**src/rtl/ws2812_bit_serializer.sv**
```systemverilog
// ws2812_bit_serializer
//   Takes 8-bit RGB332 pixel writes from the string controller and drives a
//   single-wire WS2812-style LED string. A small FIFO sits between the pixel
//   source and the line timing. Each colour is expanded to 24-bit GRB and sent
//   MSB first. Every bit starts high: the high time is short for a '0' and long
//   for a '1'. A frame ends with a long low latch period.
//
// Ports
//   wb_clk_i    : clock
//   wb_rst_i    : asynchronous active-high reset
//   pix_valid   : colour write request
//   pix_color   : RGB332 colour, R=[7:5] G=[4:2] B=[1:0]
//   pix_last    : marks the final pixel of a frame
//   pix_ready   : FIFO can accept an entry (not full)
//   sout        : serial LED line, registered
//   busy        : FSM not idle, or FIFO holds entries
//   frame_done  : one-cycle pulse at the end of the latch period
//   underrun    : one-cycle pulse when a mid-frame pixel boundary finds the FIFO empty
module ws2812_bit_serializer #(
  parameter int TBIT   = 50,
  parameter int T0H    = 16,
  parameter int T1H    = 32,
  parameter int TRESET = 2000,
  parameter int FASIZE = 2
) (
  input  logic       wb_clk_i,
  input  logic       wb_rst_i,
  input  logic       pix_valid,
  input  logic [7:0] pix_color,
  input  logic       pix_last,
  output logic       pix_ready,
  output logic       sout,
  output logic       busy,
  output logic       frame_done,
  output logic       underrun
);

  localparam int DEPTH = 2 ** FASIZE;
  localparam int CYC_W = $clog2(TBIT);
  localparam int LAT_W = $clog2(TRESET + 1);

  localparam logic [CYC_W-1:0]  CYC_LAST  = CYC_W'(TBIT - 1);
  localparam logic [CYC_W-1:0]  CYC_ONE   = CYC_W'(1);
  localparam logic [CYC_W-1:0]  HIGH_ONE  = CYC_W'(T1H);
  localparam logic [CYC_W-1:0]  HIGH_ZERO = CYC_W'(T0H);
  localparam logic [LAT_W-1:0]  LAT_LAST  = LAT_W'(TRESET - 1);
  localparam logic [LAT_W-1:0]  LAT_ONE   = LAT_W'(1);
  localparam logic [FASIZE:0]   PTR_ONE   = (FASIZE + 1)'(1);

  typedef enum logic [1:0] {
    ST_IDLE  = 2'd0,
    ST_BIT   = 2'd1,
    ST_LATCH = 2'd2
  } state_t;

  // RGB332 -> GRB888: replicate each field's bits so full-scale maps to 0xFF.
  function automatic logic [23:0] expand_rgb332(input logic [7:0] c);
    logic [7:0] r8;
    logic [7:0] g8;
    logic [7:0] b8;
    r8 = {c[7:5], c[7:5], c[7:6]};
    g8 = {c[4:2], c[4:2], c[4:3]};
    b8 = {c[1:0], c[1:0], c[1:0], c[1:0]};
    return {g8, r8, b8};
  endfunction

  // FIFO storage; pointers carry one extra wrap bit to tell full from empty.
  logic [8:0]        fifo_mem_q [DEPTH];
  logic [FASIZE:0]   wr_ptr_q;
  logic [FASIZE:0]   rd_ptr_q;

  // Serializer state
  state_t            state_q;
  logic [23:0]       shift_q;
  logic              last_q;
  logic [4:0]        bit_cnt_q;
  logic [CYC_W-1:0]  cyc_q;
  logic [LAT_W-1:0]  lat_q;
  logic              sout_q;
  logic              frame_done_q;
  logic              underrun_q;

  logic              fifo_empty_s;
  logic              fifo_full_s;
  logic              push_s;
  logic              pop_s;
  logic [8:0]        head_s;
  logic              word_end_s;
  logic              high_s;

  // FIFO status, pop decision and the high/low phase of the current bit.
  always_comb begin
    fifo_empty_s = (wr_ptr_q == rd_ptr_q);
    fifo_full_s  = (wr_ptr_q[FASIZE] != rd_ptr_q[FASIZE]) &&
                   (wr_ptr_q[FASIZE-1:0] == rd_ptr_q[FASIZE-1:0]);
    head_s       = fifo_mem_q[rd_ptr_q[FASIZE-1:0]];
    push_s       = pix_valid && !fifo_full_s;
    word_end_s   = (state_q == ST_BIT) && (cyc_q == CYC_LAST) && (bit_cnt_q == 5'd0);
    pop_s        = 1'b0;
    if (fifo_empty_s) begin
      pop_s = 1'b0;
    end else if (state_q == ST_IDLE) begin
      pop_s = 1'b1;
    end else if (word_end_s && !last_q) begin
      // Reload at the last cycle of the final bit so the next pixel has no gap.
      pop_s = 1'b1;
    end else begin
      pop_s = 1'b0;
    end
    if (shift_q[23]) begin
      high_s = (cyc_q < HIGH_ONE);
    end else begin
      high_s = (cyc_q < HIGH_ZERO);
    end
  end

  assign pix_ready  = !fifo_full_s;
  assign busy       = (state_q != ST_IDLE) || !fifo_empty_s;
  assign sout       = sout_q;
  assign frame_done = frame_done_q;
  assign underrun   = underrun_q;

  // FIFO write/read pointers and storage.
  always_ff @(posedge wb_clk_i or posedge wb_rst_i) begin
    if (wb_rst_i) begin
      wr_ptr_q <= '0;
      rd_ptr_q <= '0;
      for (int i = 0; i < DEPTH; i++) begin
        fifo_mem_q[i] <= 9'd0;
      end
    end else begin
      if (push_s) begin
        fifo_mem_q[wr_ptr_q[FASIZE-1:0]] <= {pix_last, pix_color};
        wr_ptr_q <= wr_ptr_q + PTR_ONE;
      end
      if (pop_s) begin
        rd_ptr_q <= rd_ptr_q + PTR_ONE;
      end
    end
  end

  // Serializer FSM with registered line and status pulses.
  always_ff @(posedge wb_clk_i or posedge wb_rst_i) begin
    if (wb_rst_i) begin
      state_q      <= ST_IDLE;
      shift_q      <= 24'd0;
      last_q       <= 1'b0;
      bit_cnt_q    <= 5'd0;
      cyc_q        <= '0;
      lat_q        <= '0;
      sout_q       <= 1'b0;
      frame_done_q <= 1'b0;
      underrun_q   <= 1'b0;
    end else begin
      // The line follows the state one cycle later, hence the 2-cycle push-to-rise.
      sout_q       <= (state_q == ST_BIT) && high_s;
      frame_done_q <= 1'b0;
      underrun_q   <= 1'b0;
      case (state_q)
        ST_IDLE: begin
          if (!fifo_empty_s) begin
            shift_q   <= expand_rgb332(head_s[7:0]);
            last_q    <= head_s[8];
            bit_cnt_q <= 5'd23;
            cyc_q     <= '0;
            state_q   <= ST_BIT;
          end else begin
            state_q   <= ST_IDLE;
          end
        end
        ST_BIT: begin
          if (cyc_q != CYC_LAST) begin
            cyc_q <= cyc_q + CYC_ONE;
          end else begin
            cyc_q <= '0;
            if (bit_cnt_q != 5'd0) begin
              shift_q   <= {shift_q[22:0], 1'b0};
              bit_cnt_q <= bit_cnt_q - 5'd1;
            end else if (last_q) begin
              lat_q   <= '0;
              state_q <= ST_LATCH;
            end else if (!fifo_empty_s) begin
              shift_q   <= expand_rgb332(head_s[7:0]);
              last_q    <= head_s[8];
              bit_cnt_q <= 5'd23;
            end else begin
              underrun_q <= 1'b1;
              state_q    <= ST_IDLE;
            end
          end
        end
        ST_LATCH: begin
          if (lat_q == LAT_LAST) begin
            lat_q        <= '0;
            frame_done_q <= 1'b1;
            state_q      <= ST_IDLE;
          end else begin
            lat_q <= lat_q + LAT_ONE;
          end
        end
        default: begin
          state_q <= ST_IDLE;
        end
      endcase
    end
  end

endmodule
```
**config.mk**
```make
export PLATFORM = asap7
export DESIGN_NAME = ws2812_bit_serializer
export DESIGN_NICKNAME = d
export VERILOG_FILES = /design/src/rtl/ws2812_bit_serializer.sv
export SDC_FILE = /design/constraint.sdc
export NUM_CORES = 1
export LEC_CHECK = 0
export BUFFER_PORTS_ARGS = -buffer_cell BUFx3_ASAP7_75t_R
export CAP_MARGIN = 20
export CORE_MARGIN = 0.5
export CORE_UTILIZATION = 34
export CORNER = WC
export CTS_BUF_LIST = BUFx16f_ASAP7_75t_R
export DETAILED_ROUTE_END_ITERATION = 8
export PLACE_DENSITY = 0.55
export SYNTH_ARGS = -nofsm -noshare
export SYNTH_HDL_FRONTEND = slang
export SYNTH_SLANG_ARGS = --single-unit
```
**constraint.sdc**
```tcl
# times in ps, capacitances in fF
create_clock -name wb_clk_i -period 1270 [get_ports wb_clk_i]
set_input_delay 127 -clock wb_clk_i [delete_from_list [all_inputs] [get_ports wb_clk_i]]
set_output_delay 127 -clock wb_clk_i [all_outputs]
set_load 3 [all_outputs]
```
==> reports/qor.yml <==
worstSetupStartpointType: "flip-flop"
synth.yosys.warnings: 1
drv_cap: 0
slew_viol_final: 0
diodes: 0
power_density_mw_per_mm2: 3570
grt_overflow_total: 0
finClkSkew_ps: 7.90
die_y_um: 15.6
finalHoldViolCount: 0
n_fill_cell: 1013
start_util: 0.348
cts_resized: 0
synth_comb_area_leader: "compound AO/OA/AOI/OAI gates"
clockBufferDepth: 2
wl_m3_um: 632
cp_num_buf_inv: 1
wl_m4_um: 82
pin_count: 17
cts_sinks: 94
routed_via_density: 6.72
synth_seq_area_share: 0.493
syn_to_final_growth_pct: 13.5
min_period_ps: 648
synth_cell_types: 36
cts_setup_buffers: 0
drt_pass1_iterations: 4
wl_m2_um: 544
fmax_mhz: 1540
synth_adder_area_share: 0
final_util: 0.395
hold_path.class: "flip-flop to flip-flop"
p_comb_frac: 0.346
ys_ff_latch: 94
tightestPinTransition_ps: 261
wire_per_inst_um: 1.87
clk-insertion-delay-late_ps: 70
clockRootBuffer: "BUFx16f"
crit_arrival_ps: 682
core_area_um2: 208
synth_simple_gate_area_share: 0.180
grt_max_degree: 62
die-area_um2: 243
gp_congestion: 0.535
vias: 4623
slew_headroom: 0.183
ir_drop_mv: 1.01
place_inst: 672
finalNonFillerCells: 688
required_ps: 1304
p_clk_frac: 0.233
power_leakage_nw: 737
power.switching_uw: 92.1
cp_slowest_cell: "DFFASRHQNx1"
htreeDepth: 3
syn_area_um2: 72.3
seqPwrFrac: 0.421
antenna_left: 0
path_cells: "INVx1, AND2x2, AND3x4, AOI21x1, AO221x2"
fin_crit_sh: 0.510
hpwlAfterDp_um: 862
cts_hold_buf: 0
endpoint_kind: "flip-flop"
drive_above_1_share: 0.278
path_class: "flip-flop to flip-flop"
tns_ps: 0
io_buffers: 16
final_nets: 589
syn_area_per_cell_um2: 0.150
critPathMaxFanout: 25
synth_cells: 483
p_int_uw: 200
cts_tree: "done"
drt_wl_total_um: 1290
core.rowCount: 53
p_sw_frac: 0.315
grt_pass1_vias: 4271
die_w_um: 15.6
power_uw: 293
grt_pass1_wl_um: 2090
setup_viol: 0
crit_path_max_incr_delay_ps: 165
track_usage: 0.0671
rsz0062_at_grt: "false"
outcome: "finished, final reports clean"
synth-compound-area-share: 0.227
clkTransAtPathRegs_ps: 17
critPathTopFamily: "compound AO/OA/AOI/OAI gates"
drc_errors: 0
first_iter_violations: 122
numCtsBuffers: 9
synth_xor_area_frac: 0.0222
## metal layers
metal | GRT usage | vias to the layer above | share of wire
M7 | 0 | - | 0
M6 | 0 | 0 | 0
M5 | 0.0197 | 0 | 0.023
M4 | 0.0163 | 29 | 0.064
M3 | 0.130 | 195 | 0.49
M2 | 0.163 | 2663 | 0.42
M1 | - | 1736 | -
## area by class of cell
type,instances,area [µm²],area share
inverter,72,3.19,0.0389
timing repair buffer,19,1.62,0.0197
multi-input combinational,287,31.0,0.378
clock inverter,7,0.525,0.00640
tap,106,3.09,0.0377
tie,94,4.11,0.0501
clock buffer,9,2.89,0.0352
sequential,94,35.6,0.434
## worst reg2reg max path, stage delays in order (launching register included)
cell         delay, ps
DFFASRHQNx1        165
INVx1               74
AND2x2              77
AND3x4              79
AOI21x1            123
AO221x2             96
## stage by stage
stage | setup WS [ps] | instance area, µm² | hold slack (ps)
2_1_floorplan | 704 | 76.4 | 80.2
3_3_place_gp | 642 | 78.7 | 83.8
3_5_place_dp | 633 | 78.7 | 84.8
4_1_cts | 625 | 82.1 | 84.5
5_1_grt | 590 | 82.1 | 88.5
6_report | 622 | 82.1 | 83.7
## Yosys cell counts
cell / n / area, µm²
AND2x2: 12 / 1.05
AND2x4: 1 / 0.146
AND3x1: 16 / 1.40
AND3x4: 1 / 0.204
AND4x1: 3 / 0.306
AND5x2: 1 / 0.292
AO21x1: 17 / 1.49
AO221x1: 5 / 0.729
AO221x2: 18 / 2.89
AO31x2: 2 / 0.467
AO32x1: 3 / 0.350
AOI211x1: 1 / 0.175
AOI21x1: 4 / 0.467
AOI221x1: 2 / 0.408
BUFx12f: 1 / 0.262
BUFx2: 18 / 1.31
BUFx3: 10 / 0.875
DFFASRHQNx1: 94 / 35.6
INVx1: 72 / 3.15
NAND2x1: 65 / 5.69
NOR2x1: 7 / 0.612
NOR3x1: 2 / 0.321
OA211x2: 29 / 3.38
OA21x2: 43 / 4.39
OA22x2: 1 / 0.146
OA31x2: 1 / 0.219
OAI21x1: 10 / 1.17
OAI22x1: 1 / 0.146
OR2x2: 7 / 0.612
OR3x1: 15 / 1.31
OR3x2: 1 / 0.102
OR4x1: 7 / 0.714
OR5x1: 2 / 0.233
TIEHIx1: 1 / 0.0437
XNOR2x2: 6 / 0.962
XOR2x2: 4 / 0.642
## worst paths after layout
path	start	end	slack [ps]	depth (start not counted)
worst max-delay path	state_q[0]$_DFFE_PP0P_	shift_q[21]$_DFFE_PP0P_	622	5
worst min-delay path	lat_q[9]$_DFFE_PP0P_	lat_q[9]$_DFFE_PP0P_	84	1
worst max register to register	state_q[0]$_DFFE_PP0P_	shift_q[21]$_DFFE_PP0P_	622	5
worst min register to register	lat_q[9]$_DFFE_PP0P_	lat_q[9]$_DFFE_PP0P_	84	1
max in group asynchronous	wb_rst_i	fifo_mem_q[24]$_DFFE_PP0P_	943	3
min in group asynchronous	wb_rst_i	underrun$_DFF_PP0_	112	2
## state kept, by name, indices dropped and copies added (netlist names), 2 cells and up
signal	count
rd_ptr_q	3
lat_q	11
cyc_q	6
wr_ptr_q	3
state_q	2
fifo_mem_q	36
shift_q	24
bit_cnt_q	5
## power by group through the flow
stage	Combinational [mW]	Clock, mW	Sequential (mW)
floorplan	0.0955	0	0.122
global placement	0.100	0	0.124
detailed placement	0.101	0	0.125
CTS	0.102	0.0690	0.124
global route	0.107	0.0710	0.125
finish	0.101	0.0680	0.123
## placed cells by master, fill, tap and decap left out, types with 3 or more instances in the layout
cell type    count
BUFx3           16
AND2x2          12
OR3x1           15
NAND2x1         65
AO221x2         18
OR4x1            7
OA211x2         29
INVx2            3
AND3x1          16
XNOR2x2          6
TIEHIx1         94
DFFASRHQNx1     94
AND4x1           3
BUFx2            3
OA21x2          43
OAI21x1         10
XOR2x2           4
AO21x1          17
INVx1           72
OR2x2            7
AO221x1          5
AOI21x1          4
AO32x1           3
NOR2x1           7
BUFx16f          9
## cells by family after synthesis
family / count (synthesis)
AND/OR/NAND/NOR: 140
flip-flops: 94
other: 1
buffers and inverters: 101
XOR/XNOR: 10
AO/OA/AOI/OAI: 137
Power figures use the tool's default switching activity.
